[src/rtl/wheel_speed_meter_if.sv]
// Bus bundle between the edge-pulse source / speed consumer and wheel_speed_meter.
// The master drives edge pulses and clear; the slave (the meter) returns the measurements.
interface wheel_speed_meter_if #(
  parameter int CNT_W  = 20,
  parameter int PCNT_W = 16
);
  logic              rising_edge;
  logic              falling_edge;
  logic              clear;
  logic [CNT_W-1:0]  period;
  logic [CNT_W-1:0]  high_time;
  logic              period_valid;
  logic              stalled;
  logic [PCNT_W-1:0] pulse_count;

  modport master (
    output rising_edge, falling_edge, clear,
    input  period, high_time, period_valid, stalled, pulse_count
  );

  modport slave (
    input  rising_edge, falling_edge, clear,
    output period, high_time, period_valid, stalled, pulse_count
  );
endinterface

[src/rtl/wheel_speed_meter.sv]
// Wheel-encoder period/duty meter with edge counting and stall timeout.
// Optional duty measurement (high_time) is enabled by defining WHEEL_SPEED_DUTY_EN.
module wheel_speed_meter #(
  parameter int CNT_W   = 20,
  parameter int TIMEOUT = 1000000,
  parameter int PCNT_W  = 16
) (
  input  logic             clock,
  input  logic             reset_n,
  wheel_speed_meter_if.slave bus
);

`ifdef WHEEL_SPEED_DUTY_EN
  typedef enum logic [1:0] {
    WAIT_FIRST = 2'd0,
    HIGH       = 2'd1,
    LOW        = 2'd2
  } state_e;
`else
  typedef enum logic [1:0] {
    WAIT_FIRST = 2'd0,
    RUN        = 2'd1
  } state_e;
`endif

  localparam logic [CNT_W-1:0]  CNT_ZERO  = {CNT_W{1'b0}};
  localparam logic [CNT_W-1:0]  CNT_ONE   = {{(CNT_W-1){1'b0}}, 1'b1};
  localparam logic [CNT_W-1:0]  TIMEOUT_C = CNT_W'(TIMEOUT);
  localparam logic [PCNT_W-1:0] PCNT_ZERO = {PCNT_W{1'b0}};
  localparam logic [PCNT_W-1:0] PCNT_ONE  = {{(PCNT_W-1){1'b0}}, 1'b1};

  state_e            state_q, state_d;
  logic [CNT_W-1:0]  cnt_q, cnt_d;
  logic [CNT_W-1:0]  period_q, period_d;
  logic              valid_q, valid_d;
  logic              stalled_q, stalled_d;
  logic [PCNT_W-1:0] pcnt_q, pcnt_d;
  logic              timeout_s;
  logic              rise_s;

  assign rise_s    = bus.rising_edge;
  assign timeout_s = (cnt_q == TIMEOUT_C);

`ifdef WHEEL_SPEED_DUTY_EN
  logic [CNT_W-1:0]  hi_lat_q, hi_lat_d;
  logic [CNT_W-1:0]  high_q, high_d;
  logic              fall_s;
  assign fall_s = bus.falling_edge;
`else
  logic              unused_fall_s;
  assign unused_fall_s = bus.falling_edge;
`endif

  // State register
  always_ff @(posedge clock or negedge reset_n) begin
    if (!reset_n) begin
      state_q <= WAIT_FIRST;
    end else begin
      state_q <= state_d;
    end
  end

  // Next-state logic; a rising edge always outranks timeout and falling edge
  always_comb begin
    state_d = state_q;
    if (bus.clear) begin
      state_d = WAIT_FIRST;
    end else begin
      case (state_q)
`ifdef WHEEL_SPEED_DUTY_EN
        WAIT_FIRST: if (rise_s) state_d = HIGH; else state_d = WAIT_FIRST;
        HIGH: begin
          if (rise_s)         state_d = HIGH;
          else if (timeout_s) state_d = WAIT_FIRST;
          else if (fall_s)    state_d = LOW;
          else                state_d = HIGH;
        end
        LOW: begin
          if (rise_s)         state_d = HIGH;
          else if (timeout_s) state_d = WAIT_FIRST;
          else                state_d = LOW;
        end
`else
        WAIT_FIRST: if (rise_s) state_d = RUN; else state_d = WAIT_FIRST;
        RUN: begin
          if (rise_s)         state_d = RUN;
          else if (timeout_s) state_d = WAIT_FIRST;
          else                state_d = RUN;
        end
`endif
        default: state_d = WAIT_FIRST;
      endcase
    end
  end

  // Datapath / output next values: arm, publish, timeout, or count
  always_comb begin
    cnt_d     = cnt_q;
    period_d  = period_q;
    valid_d   = 1'b0;
    stalled_d = stalled_q;
    pcnt_d    = pcnt_q;
`ifdef WHEEL_SPEED_DUTY_EN
    hi_lat_d  = hi_lat_q;
    high_d    = high_q;
`endif
    if (bus.clear) begin
      cnt_d     = CNT_ZERO;
      period_d  = CNT_ZERO;
      stalled_d = 1'b1;
      pcnt_d    = PCNT_ZERO;
`ifdef WHEEL_SPEED_DUTY_EN
      high_d    = CNT_ZERO;
`endif
    end else if (state_q == WAIT_FIRST) begin
      if (rise_s) begin
        cnt_d  = CNT_ONE;
        pcnt_d = pcnt_q + PCNT_ONE;
      end else begin
        cnt_d  = CNT_ZERO;
      end
    end else if (rise_s) begin
      cnt_d     = CNT_ONE;
      period_d  = cnt_q;
      valid_d   = 1'b1;
      stalled_d = 1'b0;
      pcnt_d    = pcnt_q + PCNT_ONE;
`ifdef WHEEL_SPEED_DUTY_EN
      // A rising edge seen while still HIGH means the falling edge was missed
      if (state_q == LOW) high_d = hi_lat_q; else high_d = CNT_ZERO;
`endif
    end else if (timeout_s) begin
      cnt_d     = CNT_ZERO;
      stalled_d = 1'b1;
    end else begin
      cnt_d = cnt_q + CNT_ONE;
`ifdef WHEEL_SPEED_DUTY_EN
      if (state_q == HIGH && fall_s) hi_lat_d = cnt_q; else hi_lat_d = hi_lat_q;
`endif
    end
  end

  // Datapath and output registers
  always_ff @(posedge clock or negedge reset_n) begin
    if (!reset_n) begin
      cnt_q     <= CNT_ZERO;
      period_q  <= CNT_ZERO;
      valid_q   <= 1'b0;
      stalled_q <= 1'b1;
      pcnt_q    <= PCNT_ZERO;
`ifdef WHEEL_SPEED_DUTY_EN
      hi_lat_q  <= CNT_ZERO;
      high_q    <= CNT_ZERO;
`endif
    end else begin
      cnt_q     <= cnt_d;
      period_q  <= period_d;
      valid_q   <= valid_d;
      stalled_q <= stalled_d;
      pcnt_q    <= pcnt_d;
`ifdef WHEEL_SPEED_DUTY_EN
      hi_lat_q  <= hi_lat_d;
      high_q    <= high_d;
`endif
    end
  end

  assign bus.period       = period_q;
  assign bus.period_valid = valid_q;
  assign bus.stalled      = stalled_q;
  assign bus.pulse_count  = pcnt_q;
`ifdef WHEEL_SPEED_DUTY_EN
  assign bus.high_time    = high_q;
`else
  assign bus.high_time    = CNT_ZERO;
`endif

endmodule

[src/flat_wrapper.sv]
// flat-port wrapper written by rule: the top's interface ports become plain ports
module wheel_speed_meter_flat 
#(
  parameter int CNT_W   = 20,
  parameter int TIMEOUT = 1000000,
  parameter int PCNT_W  = 16
)
  (clock, reset_n, bus_rising_edge, bus_falling_edge, bus_clear, bus_period, bus_high_time, bus_period_valid, bus_stalled, bus_pulse_count);
  wheel_speed_meter_if #(.CNT_W(CNT_W), .PCNT_W(PCNT_W)) bus_i ();
  input  logic clock;
  input  logic reset_n;
  input wire logic [$bits(bus_i.rising_edge)-1:0] bus_rising_edge;
  input wire logic [$bits(bus_i.falling_edge)-1:0] bus_falling_edge;
  input wire logic [$bits(bus_i.clear)-1:0] bus_clear;
  output wire logic [$bits(bus_i.period)-1:0] bus_period;
  output wire logic [$bits(bus_i.high_time)-1:0] bus_high_time;
  output wire logic [$bits(bus_i.period_valid)-1:0] bus_period_valid;
  output wire logic [$bits(bus_i.stalled)-1:0] bus_stalled;
  output wire logic [$bits(bus_i.pulse_count)-1:0] bus_pulse_count;
  assign bus_i.rising_edge = bus_rising_edge;
  assign bus_i.falling_edge = bus_falling_edge;
  assign bus_i.clear = bus_clear;
  assign bus_period = bus_i.period;
  assign bus_high_time = bus_i.high_time;
  assign bus_period_valid = bus_i.period_valid;
  assign bus_stalled = bus_i.stalled;
  assign bus_pulse_count = bus_i.pulse_count;
  wheel_speed_meter #(.CNT_W(CNT_W), .TIMEOUT(TIMEOUT), .PCNT_W(PCNT_W)) u_core (.clock(clock), .reset_n(reset_n), .bus(bus_i));
endmodule
[config.mk]
export PLATFORM = asap7
export DESIGN_NAME = wheel_speed_meter_flat
export DESIGN_NICKNAME = d
export VERILOG_FILES = /design/src/rtl/wheel_speed_meter_if.sv /design/src/rtl/wheel_speed_meter.sv /design/src/flat_wrapper.sv
export SDC_FILE = /design/constraint.sdc
export NUM_CORES = 1
export LEC_CHECK = 0
export ABC_AREA = 1
export BUFFER_PORTS_ARGS = -buffer_cell BUFx2_ASAP7_75t_R
export CORE_ASPECT_RATIO = 0.75
export CORE_UTILIZATION = 35
export CORNER = TC
export DETAILED_ROUTE_END_ITERATION = 8
export SLEW_MARGIN = 20
export SYNTH_ARGS = -nofsm -noshare
export SYNTH_HDL_FRONTEND = slang
export SYNTH_SLANG_ARGS = --single-unit
[constraint.sdc]
# times in ps, capacitances in fF
create_clock -name clock -period 610 [get_ports clock]
set_input_delay 61 -clock clock [delete_from_list [all_inputs] [get_ports clock]]
set_output_delay 61 -clock clock [all_outputs]
set_load 5 [all_outputs]
# ---- Word level (Yosys, flattened, before mapping)
# Cells that the tools add are included.
dict set report totals {
  reg_bits 60
  output_inout_bits 58
  word_cells 38
}
dict set report op_classes {
  add_sub_neg 2
  eq_ne 3
  mux 22
  reduce_logical 5
}
# op count
set ops {}
lappend ops {{$mux 20} 7}
lappend ops {{$mux 16} 2}
lappend ops {{$add 20x1->20 const B} 1}
lappend ops {{$eq 20x20->1 const B} 1}
lappend ops {{$add 16x1->16 const B} 1}
lappend ops {{$mux 1} 10}
lappend ops {{$mux 2} 2}
lappend ops {{$pmux 2 s2} 1}
lappend ops {{$reduce_and 2->1} 2}
lappend ops {{$reduce_bool 3->1} 1}
lappend ops {{$eq 2x1->1 const B} 1}
lappend ops {{$logic_not 2->1} 1}
lappend ops {{$ne 2x2->1 const B} 1}
lappend ops {{$reduce_bool 2->1} 1}

# ---- Logic depth before layout (Yosys ltp)
# Gate-level depths: netlist of run 1.
dict set report depth {
  word_depth 5
  ltp_mapped 7
  ltp_nobuf 7
}

# ---- Worst setup path before layout of run 1
# OpenSTA, ideal clock, no wires.
dict set report synth_timing {
  kind {register -> register}
  startpoint {register u_core.cnt_q[3]}
  endpoint {register u_core.cnt_q[13]}
  setup_ps 23.1
  arrival_time_ps 221.5
  setup_slack_ps 365.4
  stages_incl_launch_ff 8
  synth_period_minus_slack_ps 244.6
  cell_sequence {DFFASRHQNx1 INVx2 NOR2x1 AND3x1 NAND3x2 NAND2x2 BUFx12f AOI21x1}
}
dict set report synth_between {
  elab_chain_cells 5
  elab_cells_between_ends 6
}
# element line_no
set synth_rtl {}
lappend synth_rtl {{from (decl)} wheel_speed_meter.sv:33} ;# logic [CNT_W-1:0] cnt_q, cnt_d;
lappend synth_rtl {{from (signal assigned)} wheel_speed_meter.sv:156} ;# cnt_q <= cnt_d;
lappend synth_rtl {{$add 20x1->20 or $eq 20x20->1 (tied branches)} {wheel_speed_meter.sv:136, wheel_speed_meter.sv:42}}
lappend synth_rtl {{$mux 20 *} wheel_speed_meter.sv:132} ;# end else if (timeout_s) begin
lappend synth_rtl {{$mux 20 *} wheel_speed_meter.sv:122} ;# end else if (rise_s) begin
lappend synth_rtl {{$mux 20 *} wheel_speed_meter.sv:115} ;# end else if (state_q == WAIT_FIRST) begin
lappend synth_rtl {{$mux 20 *} wheel_speed_meter.sv:107} ;# if (bus.clear) begin
lappend synth_rtl {{named net u_core.cnt_d[13]} wheel_speed_meter.sv:33}
# Mark *: on every way through the listed nets, which the timed path passes. The rest lies on a longest branch.
# A chain may end at the register's enable or synchronous reset.

# ---- Worst setup path in the final report of run 1
dict set report layout_timing {
  startpoint {register u_core.state_q[0]}
  endpoint {register u_core.period_q[10], in the netlist u_core.bus.period[10]}
}
dict set report layout_between {
  elab_chain_cells 3
}
# element line_no
set layout_rtl {}
lappend layout_rtl {{from (decl)} wheel_speed_meter.sv:32} ;# state_e state_q, state_d;
lappend layout_rtl {{from (signal assigned)} wheel_speed_meter.sv:59} ;# state_q <= state_d;
lappend layout_rtl {{$logic_not 2->1} wheel_speed_meter.sv:115}
lappend layout_rtl {{$ne 2x2->1 (no source line)} -}
lappend layout_rtl {{$reduce_and 2->1 (no source line)} -}
lappend layout_rtl {{to (signal assigned)} wheel_speed_meter.sv:157} ;# period_q <= period_d;
lappend layout_rtl {{to (decl)} wheel_speed_meter.sv:34} ;# logic [CNT_W-1:0] period_q, period_d;
# No other way between the ends.

==> metrics.txt, run 1 <==
die area 196 µm²; M2 WL 411 µm; ys flop type DFFASRHQNx1; Post-DP HPWL 714 µm; Worst Tran Pin Value 157 ps; htree depth 3; Setup CP Type reg2reg; GRT Util Overall 6.22%; CP required 652 ps; Max Clock Skew 3.84 ps; FMAX 3.24 GHz; Setup TNS 0 ps; peak supply drop 0.000797 V; CP endpoint kind flip-flop; #FFs+latches synth 59; first-pass GRT wire length 1500 µm; Setup Buffers After CTS 0; Die X 15.8 µm; Area Growth Syn to Fin 15.1%; port bufs 41; relative slew slack 51.0%; Static Leak 37.8 nW; vias in the first global route 2990; Core Rows 38; Die Y 12.4 µm; most common cell after layout, fill and taps aside INVx1; DP Cell Count 528; final worst slack 301 ps; outcome finished clean; io pins 63; share of layout cells above drive strength 1 22.5%; mapped cell area 50.2 µm²; crit path DAT 351 ps; cells after synthesis 362; routed len/inst 1.76 µm; clk sinks 59; Final Hold Viols 0; Fill cells 713; Post-synth ARST share 100%; # hold bufs at CTS 0; Final ANT Viol Nets 0; CORE AREA 141 µm²; sequential area share after synthesis 44.6%; Net count, final 468; GRT overflow 0; syn avg cell area 0.139 µm²; Vias 3300; via/cell ratio 6.09; GPL Wtd Cong 0.546; final worst path period share 50.6%; Clock Root Buffer BUFx4; DRT Pass-1 Iters 2; Initial Util 35.5%; M4 WL post-DR 90 µm; most frequent cells in the layout 68 x INVx1, 59 x DFFASRHQNx1, 59 x TIEHIx1, 46 x BUFx2, 38 x NOR2x1; PwrDens 2760 nW/µm²; Final Core Density 40.9%; setup repair after global routing missed its margin false; fin cells 542; largest net degree at the start of global routing 35; Startpoint Class flip-flop; clock buffer depth 2; TritonCTS clock tree done; Min Clock Period, post-route 309 ps; Diodes inserted 0; Max Slew Vio Count 0; Fin Hold WS 13.5 ps; Distinct cells, synth 33; final WL 952 µm; final setup fails 0; CTS Buf Count 9; CTS clock-pin slew for the worst setup and hold paths 19 ps; dpl ws 255 ps; DRC viols 0; DR WL M3 405 µm; Detailed Route Iter0 Violations 88; cts repair resizes 0; Max-Cap Viols 0; Ys Warns 1; worst skew pair latency 62 ps; hold crit path type in2async; crit-path max FO 22
-- worst paths after layout --
kind,startpoint,endpoint,slack [ps],cells past startpoint
worst min register to register,u_core.bus.period[16],u_core.bus.period[16],67,2
worst min-delay path,reset_n,u_core.bus.period[19],14,1
worst max-delay path,u_core.state_q[0],u_core.bus.period[10],301,4
min in group clock,bus_clear,u_core.bus.pulse_count[11],35,2
max in group asynchronous,reset_n,u_core.bus.stalled,464,2
worst max register to register,u_core.state_q[0],u_core.bus.period[10],301,4
-- flip-flops by register name (all words and copies together) (netlist names) --
name / count
u_core.bus.period: 20
u_core.state_q: 1
u_core.bus.period_valid: 1
u_core.cnt_q: 20
u_core.bus.stalled: 1
u_core.bus.pulse_count: 16
-- layer usage --
layer  GRT usage [%]  part of all wire [%]
M3              10.4                    43
M5              2.94                   4.6
M7                 0                     0
M4              2.65                   9.5
M6                 0                     0
M2              15.0                    43
-- cells in the mapped netlist, drive strengths merged (8+ instances only) --
cell / count / area share, %
DFFASRHQN: 59 / 45
OAI21: 10 / 2.3
AO21: 10 / 1.7
NOR3: 11 / 3.5
INV: 73 / 6.5
AO32: 20 / 4.6
NAND2: 22 / 4.1
BUF: 29 / 4.7
NOR2: 47 / 9.2
AND3: 15 / 2.6
NAND3: 12 / 4.1
AND2: 18 / 3.4
AOI21: 13 / 3.0
XOR2: 8 / 2.6
-- metrics by stage --
stage                     power, mW  cell area [µm²]
after CTS                     0.162             57.8
after floorplan              0.0875             53.6
after global routing          0.167             57.8
final                         0.159             57.8
after detailed placement     0.0890             56.5
after global placement       0.0888             56.5
-- worst max-delay path, stage by stage, from the launching register on --
cell,delay [ps]
DFFASRHQNx1,69
INVx1,67
AO21x1,48
INVx1,59
AO32x1,42
-- power breakdown --
part	internal, mW	total (mW)	leakage (nW)	switching (mW)
sequential	0.0648	0.0660	8.42	0.00119
combinational	0.00331	0.0212	28.0	0.0179
clock	0.0343	0.0720	1.42	0.0377
-- final cells by class --
cell class / instances / area [µm²] / area share [%]
flip-flops and latches: 59 / 22.4 / 38.7
multi-input cells: 199 / 22.1 / 38.2
tie cells: 79 / 3.46 / 5.98
inverters: 73 / 3.27 / 5.66
repair buffers: 42 / 3.08 / 5.33
well taps: 76 / 2.22 / 3.84
clock buffers: 14 / 1.28 / 2.22
-- logic make-up after synthesis --
family / Yosys count / share of synthesized area (%)
and+or+nand+nor: 134 / 28.8
buffers and inverters: 102 / 11.2
DFF: 59 / 44.6
AOI/OAI and AO/OA: 57 / 12.7
xor gates and xnor gates: 8 / 2.56
other: 2 / 0.174
Power figures use the tool's default switching activity.
==> run 2: changes to the inputs <==
==> constraint.sdc (replaced) <==
# times in ps, capacitances in fF
create_clock -name clock -period 260 [get_ports clock]
set_input_delay 26 -clock clock [delete_from_list [all_inputs] [get_ports clock]]
set_output_delay 26 -clock clock [all_outputs]
set_load 5 [all_outputs]
==> metrics.txt, run 2 (synthesis results as in run 1) <==
max incr delay on CP 69 ps; Worst setup startpoint u_core.cnt_q[0]; most frequent cells in the layout 68 x INVx1, 59 x DFFASRHQNx1, 59 x TIEHIx1, 48 x BUFx2, 38 x NOR2x1; PwrDens 6920 nW/µm²; Die Y 12.4 µm; final worst path period share 95.4%; DP Area 58.6 µm²; Vias 3485; largest net degree at the start of global routing 23; Final Hold Viols 0; final setup fails 0; Max Slew Vio Count 0; via/cell ratio 6.11; first-pass GRT wire length 1600 µm; share of layout cells above drive strength 1 27.1%; Clock Root Buffer BUFx4; GPL Wtd Cong 0.567; Net count, final 494; Diodes inserted 0; worst r2r path cells 8; GRT overflow 0; Reg-to-Reg End u_core.cnt_q[19]; Setup TNS 0 ps; Initial Util 35.5%; setup repair after global routing missed its margin false; worst setup path end u_core.cnt_q[19]; clk sinks 59; Startpoint Class flip-flop; Core Rows 38; routed len/inst 1.76 µm; FMAX 4.03 GHz; TritonCTS clock tree done; overall power 419 µW; vias in the first global route 3275; hold crit path type in2reg; DRC viols 0; worst-path cell chain NOR2x2 > NAND2x2 > NOR2x2 > NAND3x1 > BUFx3 > INVx1 > NAND3x1 > AOI21x1; io pins 63; CTS clock-pin slew for the worst setup and hold paths 21 ps; DRT Pass-1 Iters 4; CORE AREA 141 µm²; Max Clock Skew 4.59 ps; worst skew pair latency 62 ps; CP endpoint kind flip-flop; Final ANT Viol Nets 0; peak supply drop 0.00254 V; Worst R2R Setup Slack 12 ps; Die X 15.8 µm; Static Leak 42.7 nW; most common cell after layout, fill and taps aside INVx1; crit path DAT 304 ps; CP required 316 ps; die area 196 µm²; Fill cells 736; crit-path max FO 5; Detailed Route Iter0 Violations 62; Design Area, Final 60.7 µm²; htree depth 3; CTS Buf Count 9; GRT Util Overall 6.54%; Post-DP HPWL 768 µm; dpl ws 10.7 ps; outcome finished clean; relative slew slack 65.0%; M2 WL 418 µm; DR WL M3 447 µm; Area Growth Syn to Fin 20.9%; Crit Reg-Reg Startpoint u_core.cnt_q[0]; port bufs 41; final worst slack 11.8 ps; multi-input logic area 22.1 µm²; M4 WL post-DR 97 µm; Worst Tran Pin Value 112 ps; CP max stage cell DFFASRHQNx1; Setup CP Type reg2reg; register area 22.4 µm²; Max-Cap Viols 0; Min Clock Period, post-route 248 ps; clock buffer depth 2; final WL 1000 µm
==> run 2: cell count changes in the layout (fill, tap and decap cells not counted), sizes merged <==
cell  delta
BUF     +27
INV      +1
==> run 2: metal layers <==
layer / vias to the layer above / track usage [%] / part of all wire, %
M3: 181 / 11.6 / 45
M4: 44 / 2.96 / 9.7
M1: 1311 / - / -
M6: 0 / 0 / 0
M2: 1949 / 15.7 / 42
M5: 0 / 2.19 / 3.8
M7: - / 0 / 0
==> run 2: through the flow <==
stage / std cells / hold WS, ps / util, %
6_report: 570 / 5.85 / 42.9
5_1_grt: 570 / 3.68 / 42.9
4_1_cts: 570 / 2.69 / 42.9
3_5_place_dp: 550 / 52.5 / 41.5
3_3_place_gp: 550 / 51.8 / 41.5
2_1_floorplan: 439 / -0.668 / -
==> run 2: worst max-delay path, delay by kind of cell, from the launching register on <==
kind	cells	cell delay [ps]
buffers and inverters	2	40
AND/OR/NAND/NOR	5	117
AO/OA/AOI/OAI	1	12
flip-flops	1	69
==> run 2: worst min-delay path by stage <==
stage | start | end | cells past startpoint
2_1_floorplan | reset_n | u_core.bus.stalled | 0
3_3_place_gp | reset_n | u_core.cnt_q[2] | 1
3_5_place_dp | reset_n | u_core.cnt_q[2] | 1
4_1_cts | bus_clear | u_core.state_q[0] | 4
5_1_grt | reset_n | u_core.bus.pulse_count[6] | 4
6_report | bus_clear | u_core.state_q[0] | 4
==> run 2: area by class of cell <==
type / instances / share of cell area, %
clock inverters: 1 / 0.120
well taps: 76 / 3.65
tie cells: 79 / 5.70
multi-input cells: 199 / 36.5
repair buffers: 68 / 9.01
clock buffers: 15 / 2.74
inverters: 73 / 5.38
flip-flops and latches: 59 / 36.9
==> run 2: where the power goes <==
group / total (mW) / switching [mW] / internal (mW)
clock: 0.207 / 0.0946 / 0.113
combinational: 0.0578 / 0.0441 / 0.0137
sequential: 0.154 / 0.00227 / 0.152
total: 0.419 / 0.141 / 0.278
==> run 2: what timing repair did <==
item,CTS,global route
endpoints found under the setup margin,0,1
hold buffers,4,0
resized for setup,0,1
endpoints found under the hold margin,23,0
setup buffers,0,0
==> run 3: changes to the inputs <==
--- a/config.mk
+++ b/config.mk
@@ -11,6 +11,7 @@
 export CORE_UTILIZATION = 35
 export CORNER = TC
 export DETAILED_ROUTE_END_ITERATION = 8
+export PLACE_DENSITY = 0.62
 export SLEW_MARGIN = 20
 export SYNTH_ARGS = -nofsm -noshare
 export SYNTH_HDL_FRONTEND = slang
==> metrics.txt, run 3 (synthesis results as in run 1) <==
most common cell after layout, fill and taps aside INVx1; port bufs 41; Initial Util 35.5%; PwrDens 6970 nW/µm²; vias in the first global route 3139; DP Area 58.1 µm²; Final ANT Viol Nets 0; TritonCTS clock tree done; M2 WL 416 µm; Max-Cap Viols 0; Die Y 12.4 µm; Crit Reg-Reg Startpoint u_core.cnt_q[1]; Min Clock Period, post-route 252 ps; CP endpoint kind flip-flop; max incr delay on CP 74 ps; Die X 15.8 µm; die area 196 µm²; Net count, final 490; Vias 3401; GRT Util Overall 6.29%; most frequent cells in the layout 68 x INVx1, 59 x DFFASRHQNx1, 59 x TIEHIx1, 45 x BUFx2, 38 x NOR2x1; Max Clock Skew 4.45 ps; outcome finished clean; Setup CP Type reg2reg; CP required 303 ps; cts repair resizes 0; Core Rows 38; CORE AREA 141 µm²; GRT overflow 0; Worst setup startpoint u_core.cnt_q[1]; via/cell ratio 6.01; Setup TNS 0 ps; first-pass GRT wire length 1560 µm; clock buffer depth 2; CP max stage cell DFFASRHQNx1; DR WL M3 417 µm; Max Slew Vio Count 0; CTS Buf Count 9; CTS clock-pin slew for the worst setup and hold paths 21 ps; DRC viols 0; Static Leak 42.2 nW; io pins 63; DP Cell Count 546; Clock Root Buffer BUFx4; fin cells 566; final setup fails 0; final worst path period share 96.8%; peak supply drop 0.00268 V; relative slew slack 64.9%; hold crit path type in2async; htree depth 3; CP delay by family, top simple AND/OR/NAND/NOR gates; Detailed Route Iter0 Violations 44; Startpoint Class flip-flop; share of layout cells above drive strength 1 26.3%; most used cell, CP NOR2x2; routed len/inst 1.71 µm; Final Hold Viols 0; final WL 969 µm; worst-path cell chain NOR2x2 > NAND2x2 > NOR2x2 > NAND2x1 > NOR2x1 > XOR2x2 > NOR2x2; Diodes inserted 0; largest net degree at the start of global routing 26; worst skew pair latency 62 ps; Post-DP HPWL 767 µm; crit-path max FO 4; clk sinks 59; GPL Wtd Cong 0.544; Critical path buffers and inverters 0; DRT Pass-1 Iters 4; Area Growth Syn to Fin 19.9%; M4 WL post-DR 96 µm; Worst Tran Pin Value 112 ps; Design Area, Final 60.2 µm²; crit path DAT 294 ps; FMAX 3.97 GHz
==> run 3: cell type report <==
cell class	instances	area (µm²)
Inverter	73	3.27
Tap cell	76	2.22
Sequential cell	59	22.4
Tie cell	79	3.46
Clock inverter	3	0.233
Fill cell	737	81.1
Clock buffer	13	1.55
Multi-Input combinational cell	199	22.1
Timing Repair Buffer	64	5.02
==> run 3: final timing paths <==
| check | endpoint | slack (ps) | cells after the start |
|---|---|---|---|
| min in group clock | u_core.bus.period_valid | 10 | 2 |
| max in group asynchronous | u_core.bus.stalled | 218 | 3 |
| hold reg to reg | u_core.bus.period[17] | 67 | 2 |
| hold / removal | u_core.bus.pulse_count[9] | 0.1 | 3 |
| setup / recovery | u_core.cnt_q[6] | 8 | 7 |
| setup reg to reg | u_core.cnt_q[6] | 8 | 7 |
==> run 3: stage by stage <==
| stage | util (%) | worst slack [ps] | hold WS, ps | power, mW |
|---|---|---|---|---|
| after floorplan | - | 15.4 | -0.668 | 0.205 |
| after global placement | 41.1 | 9.11 | 36.7 | 0.212 |
| after detailed placement | 41.1 | 7.84 | 36.9 | 0.212 |
| after CTS | 42.5 | 5.54 | 0.482 | 0.422 |
| after global routing | 42.6 | -0.215 | 1.83 | 0.435 |
| final | 42.6 | 8.29 | 0.144 | 0.420 |
==> run 3: worst register-to-register path, delay by kind of cell, from the launching register on <==
kind	cells	stage delay (ps)
DFF	1	74
and+or+nand+nor	6	124
xor gates and xnor gates	1	35
==> run 3: per-layer routing <==
metal  global-route usage [%]  part of all wire (%)  up-vias
M1                          -                     -     1303
M2                       16.1                    43     1865
M3                       10.5                    43      187
M4                       2.57                   9.9       46
M5                       2.04                   3.9        0
M6                          0                     0        0
M7                          0                     0        -
==> run 3: repair_timing <==
action / 4_1_cts / 5_1_grt
hold endpoints to repair: 14 / 0
setup buffers: 0 / 1
endpoints found under the setup margin: 0 / 1
hold buffers: 3 / 0
==> run 3: where the power goes <==
part / switching [mW] / internal, mW / total, mW
clock: 0.0990 / 0.112 / 0.211
sequential: 0.00249 / 0.152 / 0.154
combinational: 0.0430 / 0.0113 / 0.0544
total: 0.145 / 0.275 / 0.420
